$ cat config.mk
export PLATFORM = ihp-sg13g2
export DESIGN_NAME = alu_rr_sequencer
export DESIGN_NICKNAME = d
export VERILOG_FILES = /design/src/rtl/alu_rr_sequencer.sv
export SDC_FILE = /design/constraint.sdc
export NUM_CORES = 1
export LEC_CHECK = 0
export BUFFER_PORTS_ARGS = -buffer_cell sg13g2_buf_2
export CORE_MARGIN = 22
export CORE_UTILIZATION = 55
export DETAILED_ROUTE_END_ITERATION = 16
export GPL_TIMING_DRIVEN = 0
export PLACE_DENSITY = 0.9
export SLEW_MARGIN = 20
export SYNTH_ARGS = -nofsm -noshare
export SYNTH_HDL_FRONTEND = slang
export SYNTH_SLANG_ARGS = --single-unit
export TNS_END_PERCENT = 20
$ cat constraint.sdc
create_clock -name clock -period 2.5 [get_ports clock]
set_clock_uncertainty 0.15 [all_clocks]
set_input_delay 0.625 -clock clock [delete_from_list [all_inputs] [get_ports clock]]
set_output_delay 0.625 -clock clock [all_outputs]
set_load 0.01 [all_outputs]
$ cat src/rtl/alu_rr_sequencer.sv
// alu_rr_sequencer: control-step sequencer for register-register ALU instructions.
// Walks the datapath through fetch (T0..T2), operand staging (T3..T4) and
// writeback (T5, plus T6 for the HI half of multiply/divide results).
// Optional feature macro: ALU_SEQ_PRELOAD_EN adds a two-step memory-to-register
// preload path (PRE_A/PRE_B) driven by pre_valid/pre_idx while idle.
// Every output is a register loaded with the decode of the state being entered,
// so nothing on the input ports reaches a strobe combinationally.
module alu_rr_sequencer #(
    parameter int              NUM_REGS = 16,
    parameter int              IDX_W    = 4,
    parameter int              OP_W     = 5,
    parameter logic [OP_W-1:0] MUL_OP   = OP_W'(5'b01111),
    parameter logic [OP_W-1:0] DIV_OP   = OP_W'(5'b10000)
) (
    input  logic                clock,
    input  logic                clear,
    input  logic                start,
    input  logic [OP_W-1:0]     opcode_in,
    input  logic [IDX_W-1:0]    ra,
    input  logic [IDX_W-1:0]    rb,
    input  logic [IDX_W-1:0]    rc,
`ifdef ALU_SEQ_PRELOAD_EN
    input  logic                pre_valid,
    input  logic [IDX_W-1:0]    pre_idx,
`endif
    output logic                ready,
    output logic                done,
    output logic [3:0]          state,
    output logic [NUM_REGS-1:0] r_in,
    output logic [NUM_REGS-1:0] r_out,
    output logic                pc_out,
    output logic                mar_in,
    output logic                inc_pc,
    output logic                read,
    output logic                mdr_in,
    output logic                mdr_out,
    output logic                ir_in,
    output logic                y_in,
    output logic                z_in,
    output logic                z_low_out,
    output logic                z_high_out,
    output logic                hi_in,
    output logic                lo_in,
    output logic [OP_W-1:0]     alu_op
);

    typedef enum logic [3:0] {
        S_IDLE  = 4'd0,
        S_T0    = 4'd1,
        S_T1    = 4'd2,
        S_T2    = 4'd3,
        S_T3    = 4'd4,
        S_T4    = 4'd5,
        S_T5    = 4'd6,
        S_T6    = 4'd7,
        S_PRE_A = 4'd8,
        S_PRE_B = 4'd9
    } state_e;

    state_e                state_q;
    logic                  ready_q;
    logic                  done_q;
    logic [NUM_REGS-1:0]   r_in_q;
    logic [NUM_REGS-1:0]   r_out_q;
    logic                  pc_out_q;
    logic                  mar_in_q;
    logic                  inc_pc_q;
    logic                  read_q;
    logic                  mdr_in_q;
    logic                  mdr_out_q;
    logic                  ir_in_q;
    logic                  y_in_q;
    logic                  z_in_q;
    logic                  z_low_out_q;
    logic                  z_high_out_q;
    logic                  hi_in_q;
    logic                  lo_in_q;
    logic [OP_W-1:0]       alu_op_q;

    // Instruction fields captured when a command is accepted.
    logic [OP_W-1:0]       op_q;
    logic [IDX_W-1:0]      ra_q;
    logic [IDX_W-1:0]      rb_q;
    logic [IDX_W-1:0]      rc_q;
`ifdef ALU_SEQ_PRELOAD_EN
    logic [IDX_W-1:0]      pre_idx_q;
`endif

    // One-hot register select; an index past the register file yields no strobe.
    function automatic logic [NUM_REGS-1:0] reg_sel(input logic [IDX_W-1:0] idx);
        logic [NUM_REGS-1:0] sel;
        sel = '0;
        for (int i = 0; i < NUM_REGS; i++) begin
            if (idx == IDX_W'(i)) begin
                sel[i] = 1'b1;
            end
        end
        return sel;
    endfunction

    // Multiply and divide produce a 64-bit result that needs the extra HI step.
    function automatic logic is_muldiv(input logic [OP_W-1:0] op);
        return (op == MUL_OP) || (op == DIV_OP);
    endfunction

    // Sequencer FSM: advances one step per clock and registers the strobes of the next step.
    always_ff @(posedge clock) begin
        if (clear) begin
            state_q      <= S_IDLE;
            ready_q      <= 1'b1;
            done_q       <= 1'b0;
            r_in_q       <= '0;
            r_out_q      <= '0;
            pc_out_q     <= 1'b0;
            mar_in_q     <= 1'b0;
            inc_pc_q     <= 1'b0;
            read_q       <= 1'b0;
            mdr_in_q     <= 1'b0;
            mdr_out_q    <= 1'b0;
            ir_in_q      <= 1'b0;
            y_in_q       <= 1'b0;
            z_in_q       <= 1'b0;
            z_low_out_q  <= 1'b0;
            z_high_out_q <= 1'b0;
            hi_in_q      <= 1'b0;
            lo_in_q      <= 1'b0;
            alu_op_q     <= '0;
            op_q         <= '0;
            ra_q         <= '0;
            rb_q         <= '0;
            rc_q         <= '0;
`ifdef ALU_SEQ_PRELOAD_EN
            pre_idx_q    <= '0;
`endif
        end else begin
            // Strobes are single-step pulses; each state below re-asserts only its own.
            done_q       <= 1'b0;
            r_in_q       <= '0;
            r_out_q      <= '0;
            pc_out_q     <= 1'b0;
            mar_in_q     <= 1'b0;
            inc_pc_q     <= 1'b0;
            read_q       <= 1'b0;
            mdr_in_q     <= 1'b0;
            mdr_out_q    <= 1'b0;
            ir_in_q      <= 1'b0;
            y_in_q       <= 1'b0;
            z_in_q       <= 1'b0;
            z_low_out_q  <= 1'b0;
            z_high_out_q <= 1'b0;
            hi_in_q      <= 1'b0;
            lo_in_q      <= 1'b0;

            case (state_q)
                S_IDLE: begin
                    if (start) begin
                        op_q     <= opcode_in;
                        ra_q     <= ra;
                        rb_q     <= rb;
                        rc_q     <= rc;
                        alu_op_q <= opcode_in;
                        ready_q  <= 1'b0;
                        state_q  <= S_T0;
                        pc_out_q <= 1'b1;
                        mar_in_q <= 1'b1;
                        inc_pc_q <= 1'b1;
                    end
`ifdef ALU_SEQ_PRELOAD_EN
                    else if (pre_valid) begin
                        pre_idx_q <= pre_idx;
                        ready_q   <= 1'b0;
                        state_q   <= S_PRE_A;
                        read_q    <= 1'b1;
                        mdr_in_q  <= 1'b1;
                    end
`endif
                end
                S_T0: begin
                    state_q  <= S_T1;
                    read_q   <= 1'b1;
                    mdr_in_q <= 1'b1;
                end
                S_T1: begin
                    state_q   <= S_T2;
                    mdr_out_q <= 1'b1;
                    ir_in_q   <= 1'b1;
                end
                S_T2: begin
                    state_q <= S_T3;
                    r_out_q <= reg_sel(rb_q);
                    y_in_q  <= 1'b1;
                end
                S_T3: begin
                    state_q <= S_T4;
                    r_out_q <= reg_sel(rc_q);
                    z_in_q  <= 1'b1;
                end
                S_T4: begin
                    state_q     <= S_T5;
                    z_low_out_q <= 1'b1;
                    if (is_muldiv(op_q)) begin
                        lo_in_q <= 1'b1;
                    end else begin
                        r_in_q <= reg_sel(ra_q);
                        done_q <= 1'b1;
                    end
                end
                S_T5: begin
                    if (is_muldiv(op_q)) begin
                        state_q      <= S_T6;
                        z_high_out_q <= 1'b1;
                        hi_in_q      <= 1'b1;
                        done_q       <= 1'b1;
                    end else begin
                        state_q  <= S_IDLE;
                        ready_q  <= 1'b1;
                        alu_op_q <= '0;
                    end
                end
                S_T6: begin
                    state_q  <= S_IDLE;
                    ready_q  <= 1'b1;
                    alu_op_q <= '0;
                end
`ifdef ALU_SEQ_PRELOAD_EN
                S_PRE_A: begin
                    state_q   <= S_PRE_B;
                    mdr_out_q <= 1'b1;
                    r_in_q    <= reg_sel(pre_idx_q);
                    done_q    <= 1'b1;
                end
                S_PRE_B: begin
                    state_q <= S_IDLE;
                    ready_q <= 1'b1;
                end
`endif
                default: begin
                    state_q  <= S_IDLE;
                    ready_q  <= 1'b1;
                    alu_op_q <= '0;
                end
            endcase
        end
    end

    assign state      = state_q;
    assign ready      = ready_q;
    assign done       = done_q;
    assign r_in       = r_in_q;
    assign r_out      = r_out_q;
    assign pc_out     = pc_out_q;
    assign mar_in     = mar_in_q;
    assign inc_pc     = inc_pc_q;
    assign read       = read_q;
    assign mdr_in     = mdr_in_q;
    assign mdr_out    = mdr_out_q;
    assign ir_in      = ir_in_q;
    assign y_in       = y_in_q;
    assign z_in       = z_in_q;
    assign z_low_out  = z_low_out_q;
    assign z_high_out = z_high_out_q;
    assign hi_in      = hi_in_q;
    assign lo_in      = lo_in_q;
    assign alu_op     = alu_op_q;

endmodule

Word-level counts from Yosys, hierarchy flattened
Cells that the tools add are included.
{ "word_totals": {"reg_bits": 68, "latch_bits": 0, "mem_bits_rw": 0, "rom_bits": 0, "input_bits": 20, "out_inout_bits": 56, "wordCells": 156, "n_memories": 0} }
{ "op_classes": {"n_addsub": 0, "multipliers": 0, "div_mod_pow": 0, "n_lt_le_gt_ge": 0, "eq_ne": 55, "shifts": 0, "mux": 67, "n_bitwise": 4, "n_reduce_logical": 12} }
{ "op_table": {"columns": ["operator", "n"], "rows": [
  ["equality test 4 bit (second input constant)", 24],
  ["equality test 4 x 3 -> 1 bit (second input constant)", 15],
  ["two-way mux 1 bit", 58],
  ["equality test 4 x 2 -> 1 bit (second input constant)", 8],
  ["case mux 16 bit (2 select lines)", 1],
  ["case mux 4 bit (7 select lines)", 1],
  ["equality test 4 x 1 -> 1 bit (second input constant)", 4],
  ["zero test 4 bit", 4],
  ["case mux 5 bit (3 select lines)", 1],
  ["two-way mux 5 bit", 2],
  ["OR reduction 2 bit", 3],
  ["equality test 5 x 4 -> 1 bit (second input constant)", 1],
  ["equality test 5 bit (second input constant)", 1],
  ["OR reduction 5 bit", 1],
  ["two-way mux 4 bit", 1],
  ["inequality test 2 bit (second input constant)", 2],
  ["NOT 1 bit", 4],
  ["two-way mux 3 bit", 1],
  ["case mux 1 bit (3 select lines)", 1],
  ["AND reduction 3 bit", 1],
  ["OR reduction 3 bit", 1],
  ["case mux 1 bit (2 select lines)", 1],
  ["AND reduction 2 bit", 1],
  ["logical OR 1 bit", 1]
]} }

Depth between registers and ports, before layout
Gate-level depths: netlist of the first run.
{ "logic_depth": {"depth_word": 4, "mapped_depth": 7} }

Worst setup path after synthesis of the first run
No wires, ideal clock.
{ "synth_path": {"path_kind": "input to register", "from": "input port clear", "to": "register r_in_q[12] (netlist: r_in[12])", "setup_ns": 0.133, "arrival_time_ns": 1.182, "t_required_ns": 2.217, "setup_slack_ns": 1.035, "cell_stages": 4, "n_path_buf": 1, "cell_sequence": "buf_8 -> nor4_2 -> nand4_1 -> nor3_2"} }
{ "synth_via": {"elab_chain_cells": 1} }
{ "synth_lines": {"columns": ["item", "line", "rtl"], "rows": [
  ["from (decl)", "16", "input logic clear,"],
  ["OR reduction 3 bit (no source line)", null, null],
  ["to (signal assigned)", "204", "r_in_q <= reg_sel(ra_q);"],
  ["to (decl)", "63", "logic [NUM_REGS-1:0] r_in_q;"]
]} }
No other way between the ends.
A chain may end at the register's enable or synchronous reset.

Final worst setup path of the first run
{ "layout_path": {"from": "register state_q[2] (netlist: state[2])", "to": "register r_out_q[8] (netlist: r_out[8])"} }
{ "layout_via": {"elab_chain_cells": 2, "elab_cells_between_ends": 3, "classes_between": "eq/ne (2); mux (1)"} }
{ "layout_lines": {"columns": ["item", "line", "rtl"], "rows": [
  ["from (decl)", "60", "state_e state_q;"],
  ["from (signal assigned)", "109", "state_q <= S_IDLE;"],
  ["from (signal assigned)", "163", "state_q <= S_T0;"],
  ["from (signal assigned)", "179", "state_q <= S_T1;"],
  ["equality test 4 x 3 -> 1 bit or equality test 4 x 2 -> 1 bit (tied branches)", "154", "case (state_q)"],
  ["case mux 16 bit (2 select lines) (*)", "154", null],
  ["to (signal assigned)", "190", "r_out_q <= reg_sel(rb_q);"],
  ["to (signal assigned)", "195", "r_out_q <= reg_sel(rc_q);"],
  ["to (decl)", "64", "logic [NUM_REGS-1:0] r_out_q;"]
]} }
Mark *: on every way between the ends. The rest lies on a longest branch, timed or not.

==> qor.yml, run 1 <==
worst_skew_pair.late_latency_ns: 0.33
remaining_drc_errors: 0
cts_tree: "done"
post-cts-setup-buffers: 0
yosys_most_used_dff: "dfrbpq_1"
fp.dieH_um: 141.5
slew_viol_final: 0
final_core_util_pct: 75.39
yosysMostFrequentCell: "dfrbpq_1"
p_per_area_mw_per_mm2: 356.9
drv_cap: 0
die_area_mm2: 0.02001
setup_tns_ns: 0
grt_overflow: 0
peakVddDrop_mv: 4.557
p_leak_nw: 191.1
ys_ff_latch: 67
root_buffer: "buf_4"
n_tap_cell: 0
synth_top_area_cell: "dfrbpq_1"
cts_resized: 0
drv_fanout: 1
core_mm2: 0.009163
fin_crit_sh_pct: 67.21
gp_congestion: 0.5131
grt_max_degree: 17
grt_usage_pct: 7.235
max-slew-margin-rel_pct: 88.16
period_needed_ns: 1.680
layout-drive-gt1-share_pct: 24.32
grt_pass1_vias: 2337
vias_per_cell: 5.097
status: "complete, but fails checks"
p_total_mw: 2.465
ys_types: 36
violations: "fanout limit"
antenna_cells: 0
clock-sinks: 67
wl_per_cell_um: 22.96
crit_path_end_kind: "flop"
nets: 453
stdcell_count: 444
antenna_found_initial: 0
critPathRequiredTime_ns: 2.56
cts.clk_slew.worst_paths_ns: 0.03
finalSetupViolCount: 0
final_cell_area_mm2: 0.006907
critical_path_class: "reg2reg"
synth_area_leaders: "dfrbpq_1 (63%), nand2_1 (6.3%), a21oi_1 (4.2%)"
initial_core_util_pct: 57.01
worstPathMaxFanout: 8
yosysSeqAreaShare_pct: 62.84
syn-cell-area_mm2: 0.005224
cts_buffers: 17
num_vias: 2263
synth_area_per_cell_um2: 19.79
placedCellCount: 414
wl_mm: 10.20
die_x_um: 141.5
syn_inst: 264
clk_path_buf_depth: 2
yosys_warnings: 1
fmax_mhz: 595.1
drtIter0Drc: 115
area_delta_synth_final_pct: 32.23
reg2reg_depth: 6
whs_ns: 0.1631
ant_nets: 0
worstPathArrival_ns: 1.74
tightest_slew_ns: 0.2968
synth_top_area_share_pct: 62.84
timing.final.ws_setup_ns: 0.8196
pre_cts_ws_ns: 0.6826
netlist_top_cells_count: "dfrbpq_1 (67), nand2_1 (45), a21oi_1 (24)"
whs_path_depth: 2
hpwlAfterDp_mm: 7.943
rows: 25
io_buffers: 73
cp-start-kind: "flop"
grt_pass1_wl_mm: 15.47
finalHoldViolCount: 0
cts.htree.levels: 4
hold_class: "reg2reg"
placed_cell_area_mm2: 0.006445
fillers: 375
num_io_pins: 76
rsz0062_at_grt: "no"
first_pass_iters: 4
ctsHoldBuffers: 0
[sequential cells by signal, indices dropped and copies added (netlist names), 3 cells and up]
name,flops
r_in,16
r_out,16
alu_op,5
op_q,5
ra_q,4
rb_q,4
rc_q,4
state,3
[placed cells by master, fill, tap and decap left out, drive strengths merged]
master	count
tiehi	67
o21ai	7
nor4	3
nand2b	5
a22oi	3
inv	19
a221oi	4
nand4	4
nand3b	6
a21o	1
and3	8
or2	2
nand2	45
and2	12
and4	1
nand3	6
buf	121
dfrbpq	67
or4	2
or3	2
tielo	1
nor2b	4
nor2	15
a21oi	25
nor3	12
mux2	2
[routing by layer]
layer | vias up | global-route usage, % | wire [um]
Metal5 | - | 0 | 8
Metal4 | 4 | 0.1891 | 354
Metal3 | 68 | 10.84 | 4314
Metal2 | 960 | 18.96 | 5519
Metal1 | 1231 | - | -
[path summary, 6_finish.rpt]
kind	slack, ns	from	end
hold reg to reg	0.16	alu_op[0]$_SDFFE_PP0P_	alu_op[0]$_SDFFE_PP0P_
hold / removal	0.16	alu_op[0]$_SDFFE_PP0P_	alu_op[0]$_SDFFE_PP0P_
setup reg to reg	0.82	state[2]$_SDFFE_PP0P_	r_out[8]$_SDFF_PP0_
setup / recovery	0.82	state[2]$_SDFFE_PP0P_	r_out[8]$_SDFF_PP0_
[cell families (layout without fill, tap and decap cells)]
kind of cell,Yosys count,after routing,synth area share [%]
and+or+nand+nor,127,127,22.58
DFF,67,67,62.84
AOI/OAI and AO/OA,40,40,7.640
buffers and inverters,26,140,5.974
other,2,68,0.2779
muxes,2,2,0.6947
[final cells by class]
class	count	area (um2)	area share, %
Clock buffer	17	391.9	5.674
Buffer	20	261.3	3.783
Inverter	6	50.80	0.7355
Clock inverter	13	70.76	1.024
Timing Repair Buffer	84	742.1	10.74
Sequential cell	67	3282	47.52
Multi-Input combinational cell	169	1615	23.38
Tie cell	68	493.5	7.145
[power by group]
part / switching, mW / total, mW / internal, mW
logic: 0.0890 / 0.153 / 0.0642
registers: 0.0200 / 1.51 / 1.49
clock network: 0.302 / 0.799 / 0.497
total: 0.411 / 2.47 / 2.05
[critical path, stage by stage (launching register included)]
cell and delay, ns:
dfrbpq_1 0.24, buf_16 0.11, buf_1 0.22, nand2b_2 0.19, or3_1 0.20, a221oi_1 0.28, and3_1 0.18
(Power assumes the default switching activity.)
==> run 2, diff against run 1 <==
- CORE_UTILIZATION: 55 -> 53
- PLACE_DENSITY: 0.9 -> 0.87
- clock period: 2.5 -> 1.75 ns (I/O delays scaled with it)
==> run 2 against run 1 <==
  * The run still ends with fanout limit unresolved
  * Setup slack worse by 0.74 ns
  * Sequential power rose by 43%
  * Die area up 2.6%
  * Via count is 0.40% lower
  * Critical path type unchanged
  * Largest power group unchanged
  * Highest routed layer is now Metal4
==> qor.yml, run 2 (same netlist as run 1, synthesis figures left out) <==
nets: 454  # +0.22%
vias_per_cell: 5.065  # -0.62%
area_delta_synth_final_pct: 32.41
finalHoldViolCount: 0  # unchanged
io_buffers: 73  # unchanged
layout-drive-gt1-share_pct: 24.49  # +0.17 points
root_buffer: "buf_4"
critPathRequiredTime_ns: 1.79  # -0.77 ns
fillers: 468  # +25%
final_common_cell: "buf_2"
worstPathArrival_ns: 1.71  # -0.03 ns
status: "complete, but fails checks"
grt_pass1_vias: 2341  # +0.17%
cp-start-kind: "flop"
fin_crit_sh_pct: 95.70  # +28 points
max-slew-margin-rel_pct: 87.10  # -1.1 points
initial_core_util_pct: 53.75  # -3.3 points
period_needed_ns: 1.675  # -0.005622 ns
critical_path_class: "reg2reg"
antenna_found_initial: 0  # unchanged
worstPathCellList: "buf_16 -> buf_1 -> inv_8 -> nor4_2 -> nand4_1 -> nor3_2"
gp_congestion: 0.5215  # +1.6%
peakVddDrop_mv: 3.833  # -16%
timing.final.ws_setup_ns: 0.07526  # -0.7444 ns
cts_buffers: 17  # unchanged
worstPathMaxFanout: 8  # unchanged
grt_pass1_wl_mm: 15.17  # -1.9%
worst_skew_pair.late_latency_ns: 0.33  # about the same
wl_mm: 9.972  # -2.2%
cp_num_buf_inv: 3  # +1
hold_start: "clear"
cts_tree: "done"
remaining_drc_errors: 0  # unchanged
fmax_mhz: 597.1  # +0.34%
rsz0062_at_grt: "yes"
wl_per_cell_um: 22.41  # -2.4%
rows: 26  # +4.0%
hpwlAfterDp_mm: 7.824  # -1.5%
n_tap_cell: 0  # unchanged
final_cell_area_mm2: 0.006916  # +0.13%
tightest_slew_ns: 0.3235  # +0.02673 ns
die_area_mm2: 0.02053  # +2.6%
drtIter0Drc: 102  # -11%
cts.htree.levels: 4  # unchanged
fp.dieH_um: 143.3  # +1.3%
num_io_pins: 76  # unchanged
finalSetupViolCount: 0  # unchanged
violations: "fanout limit"
clk_path_buf_depth: 2  # unchanged
die_x_um: 143.3  # +1.3%
placed_cell_area_mm2: 0.006445  # unchanged
ctsHoldBuffers: 0  # unchanged
ant_nets: 0  # unchanged
p_per_area_mw_per_mm2: 509.0  # +43%
slowest_delay_ns: 0.36  # +0.08 ns
reg2reg_depth: 6  # unchanged
core_mm2: 0.009718  # +6.1%
whs_path_depth: 2  # unchanged
grt_overflow: 0  # unchanged
num_vias: 2254  # -0.40%
slew_viol_final: 0  # unchanged
slowest_stage: "nand4_1"
drv_cap: 0  # unchanged
cp_top_family: "simple AND/OR/NAND/NOR gates"
timing.rr.start: "state[2]$_SDFFE_PP0P_"
grt_usage_pct: 6.849  # -0.39 points
clock-sinks: 67  # unchanged
grt_max_degree: 17  # unchanged
p_leak_nw: 213.4  # +12%
antenna_cells: 0  # unchanged
worstReg2RegEnd: "r_in[8]$_SDFF_PP0_"
cts.clk_slew.worst_paths_ns: 0.03  # about the same
hold_class: "in2reg"
pre_cts_ws_ns: 0.07619  # -0.6064 ns
drv_fanout: 1  # unchanged
first_pass_iters: 4  # unchanged
min_to: "z_low_out$_SDFF_PP0_"
crit_path_end_kind: "flop"
final_cell_mix: "buf_2 (78), dfrbpq_1 (67), tiehi (67)"
rrSetupSlack_ns: 0.08  # -0.74 ns
[run 2: repair_timing]
action	4_1_cts	5_1_grt
resized for setup	0	0
setup endpoints to repair	0	5
setup buffers	0	1
hold endpoints to repair	0	0
[run 2: how the worst max path moves through the flow]
stage	from	slack [ns]	depth (start not counted)	end
floorplan	clear	0.47	4	r_in[12]$_SDFF_PP0_
global placement	clear	0.30	4	r_in[4]$_SDFF_PP0_
detailed placement	state[2]$_SDFFE_PP0P_	0.08	6	r_in[8]$_SDFF_PP0_
CTS	state[2]$_SDFFE_PP0P_	0.04	6	r_out[9]$_SDFF_PP0_
global route	state[2]$_SDFFE_PP0P_	-0.008	6	r_in[8]$_SDFF_PP0_
finish	state[2]$_SDFFE_PP0P_	0.08	6	r_in[8]$_SDFF_PP0_
[run 2: layout make-up]
class | count | area, um2 | share of cell area [%]
flip-flops and latches | 67 | 3282 | 47.46
tie cells | 68 | 493.5 | 7.135
inverters | 6 | 50.80 | 0.7345
multi-input cells | 169 | 1615 | 23.35
clock buffers | 17 | 391.9 | 5.666
clock inverters | 13 | 70.76 | 1.023
plain buffers | 20 | 261.3 | 3.778
repair buffers | 85 | 751.2 | 10.86
[run 2: per-layer routing]
layer	vias up	GRT usage [%]	wire, um	share of wire (%)
Metal3	54	10.71	4485	45
Metal1	1234	-	-	-
Metal4	0	0.07024	206	2.1
Metal2	966	17.47	5280	53
Metal5	-	0	0	0
[run 2: report_power, final]
group	internal, mW	switching (mW)
logic	0.0918	0.127
clock network	0.710	0.429
registers	2.13	0.0298
[run 2: worst reg2reg max path, stage by stage (launching register included)]
cell,delay (ns)
dfrbpq_1,0.24
buf_16,0.11
buf_1,0.22
inv_8,0.05
nor4_2,0.26
nand4_1,0.36
nor3_2,0.14
[run 2: stage by stage]
stage	util (%)	hold WS (ns)	total power, mW	instances	TNS [ns]
6_report	71.17	0.1086	3.521	445	0
5_1_grt	71.17	0.08869	3.626	445	-0.007840
4_1_cts	71.08	0.09942	3.536	444	0
3_5_place_dp	66.32	0.1555	2.397	414	0
3_3_place_gp	65.50	0.1475	2.377	403	0
2_1_floorplan	-	0.1364	2.314	330	0
==> run 3, diff against run 2 <==
- CORE_MARGIN: 22 -> not set
- CORE_UTILIZATION: 53 -> 48
- MAX_ROUTING_LAYER: not set -> Metal4
- PLACE_DENSITY: 0.87 -> 0.83
- clock period: 1.75 -> 1.5 ns (I/O delays scaled with it)
==> run 3 against run 2 <==
  * The flow still finishes with violations (fanout limit)
  * Fmax rose by 17%
  * Via count grew 0.75%
  * Die area shrank 5.4%
  * Critical path type unchanged
  * Critical endpoint is now r_out[8]$_SDFF_PP0_
  * Largest cell class unchanged
  * Highest routed layer unchanged
==> qor.yml, run 3 (same netlist as run 1, synthesis figures left out) <==
metal2_length_mm: 5.320  # +0.76%
drv_cap: 0  # unchanged
critical_path_class: "reg2reg"
stdcell_count: 454  # +2.0%
period_needed_ns: 1.427  # -0.2479 ns
worst_skew_pair.late_latency_ns: 0.33  # about the same
grt_overflow: 0  # unchanged
timing.final.ws_setup_ns: 0.07317  # -0.002091 ns
hold_class: "in2reg"
final_common_cell: "buf_2"
cts_buffers: 17  # unchanged
critPathRequiredTime_ns: 1.56  # -0.23 ns
layout-drive-gt1-share_pct: 27.31  # +2.8 points
rows: 27  # +3.8%
finalSetupViolCount: 0  # unchanged
finalHoldViolCount: 0  # unchanged
remaining_drc_errors: 0  # unchanged
io_buffers: 73  # unchanged
ctsHoldBuffers: 0  # unchanged
p_leak_nw: 263.8  # +24%
grt_pass1_wl_mm: 15.51  # +2.2%
num_io_pins: 76  # unchanged
cts_tree: "done"
root_buffer: "buf_4"
slowest_stage: "dfrbpq_2"
setup_tns_ns: 0  # unchanged
grt_usage_pct: 10.10  # +3.2 points
num_vias: 2271  # +0.75%
fmax_mhz: 700.9  # +17%
fin_crit_sh_pct: 95.12  # -0.58 points
comb_power_share_pct: 6.4  # +0.2 points
slew_viol_final: 0  # unchanged
die_area_mm2: 0.01941  # -5.4%
cp_common_cell: "buf_2"
first_pass_iters: 4  # unchanged
placedCellCount: 414  # unchanged
violations: "fanout limit"
clk_path_buf_depth: 2  # unchanged
placed_cell_area_mm2: 0.006445  # unchanged
nets: 463  # +2.0%
n_tap_cell: 0  # unchanged
route.metal4.wl_um: 187  # -9.2%
pwr-share-seq_pct: 61.2  # -0.2 points
fp.dieH_um: 139.3  # -2.8%
p_per_area_mw_per_mm2: 584.9  # +15%
vias_per_cell: 5.002  # -1.2%
wl_mm: 9.914  # -0.58%
p_int_mw: 3.433  # +17%
antenna_found_initial: 0  # unchanged
switchingPower_mw: 0.6893  # +18%
die_x_um: 139.3  # -2.8%
gp_congestion: 0.6112  # +17%
cts.clk_slew.worst_paths_ns: 0.03  # about the same
rsz0062_at_grt: "yes"
hpwlAfterDp_mm: 7.695  # -1.6%
crit_path_end_kind: "flop"
worstPathArrival_ns: 1.49  # -0.22 ns
grt_pass1_vias: 2342  # +0.043%
dr_wl_metal3_mm: 4.406  # -1.8%
core_mm2: 0.01058  # +8.9%
wl_per_cell_um: 21.84  # -2.6%
switching_share_pct: 16.72  # +0.086 points
worstPathCellList: "buf_16 -> buf_2 -> nand2b_2 -> or3_1 -> a221oi_1 -> buf_2 -> and3_1"
peakVddDrop_mv: 7.472  # +95%
status: "complete, but fails checks"
final_cell_area_mm2: 0.007049  # +1.9%
antenna_cells: 0  # unchanged
regArea_mm2: 0.003286  # +0.11%
max-slew-margin-rel_pct: 88.86  # +1.8 points
p_total_mw: 4.123  # +17%
cts.htree.levels: 4  # unchanged
grt_max_degree: 17  # unchanged
tightest_slew_ns: 0.2793  # -0.04428 ns
fillers: 526  # +12%
slowest_delay_ns: 0.22  # -0.14 ns
top_layer: "Metal4"
worstPathMaxFanout: 8  # unchanged
multiInputGateArea_mm2: 0.001626  # +0.67%
clock-sinks: 67  # unchanged
area_delta_synth_final_pct: 34.94
final_core_util_pct: 66.62  # -4.6 points
ant_nets: 0  # unchanged
final_cell_mix: "buf_2 (83), tiehi (67), dfrbpq_1 (65)"
pre_cts_ws_ns: -0.1589  # -0.2351 ns
cp-start-kind: "flop"
drv_fanout: 1  # unchanged
whs_ns: 0.05447  # -0.05411 ns
clkPwrFrac_pct: 32.4  # about the same
initial_core_util_pct: 49.37  # -4.4 points
drtIter0Drc: 112  # +9.8%
-- run 3: cell types whose count changed in the layout (fill, tap and decap cells not counted) --
cell / previous run / this run
nand2_2: 0 / 1
nor3_1: 8 / 7
nand2_1: 45 / 44
dfrbpq_2: 0 / 2
nor3_2: 4 / 5
buf_2: 78 / 83
buf_4: 1 / 7
dfrbpq_1: 67 / 65
buf_1: 23 / 21
-- run 3: path summary, 6_finish.rpt --
kind | depth (start not counted) | slack (ns) | end | start
max | 7 | 0.07 | r_out[8]$_SDFF_PP0_ | state[0]$_SDFFE_PP0P_
min | 2 | 0.05 | z_low_out$_SDFF_PP0_ | clear
max reg2reg | 7 | 0.07 | r_out[8]$_SDFF_PP0_ | state[0]$_SDFFE_PP0P_
min reg2reg | 2 | 0.16 | alu_op[3]$_SDFFE_PP0P_ | alu_op[3]$_SDFFE_PP0P_
-- run 3: repair_timing --
item                       CTS  global route
setup buffers                6             4
resized for setup            6             7
setup endpoints to repair   48            42
pin swaps                    8             7
-- run 3: layout make-up --
type                    count  share of cell area [%]
tie cells                  68                   7.001
plain buffers              20                   3.784
clock inverters            13                   1.004
repair buffers             94                   12.25
multi-input cells         169                   23.06
flip-flops and latches     67                   46.62
inverters                   6                  0.7207
clock buffers              17                   5.560
-- run 3: power groups by stage --
stage / Clock [mW] / Sequential [mW] / Combinational (mW)
detailed placement: 0 / 2.55 / 0.247
global route: 1.45 / 2.53 / 0.292
finish: 1.33 / 2.52 / 0.264
CTS: 1.36 / 2.52 / 0.252
floorplan: 0 / 2.54 / 0.157
global placement: 0 / 2.54 / 0.231
-- run 3: metal layers --
layer	GRT usage, %	up-vias
Metal5	-	-
Metal4	0	0
Metal3	11.70	42
Metal2	18.07	977
Metal1	-	1252
-- run 3: critical path, delay by kind of cell (launching register included) --
family	cells	cell delay [ns]
buffers and inverters	3	0.33
flip-flops	1	0.22
AND/OR/NAND/NOR	3	0.48
AO/OA/AOI/OAI	1	0.14
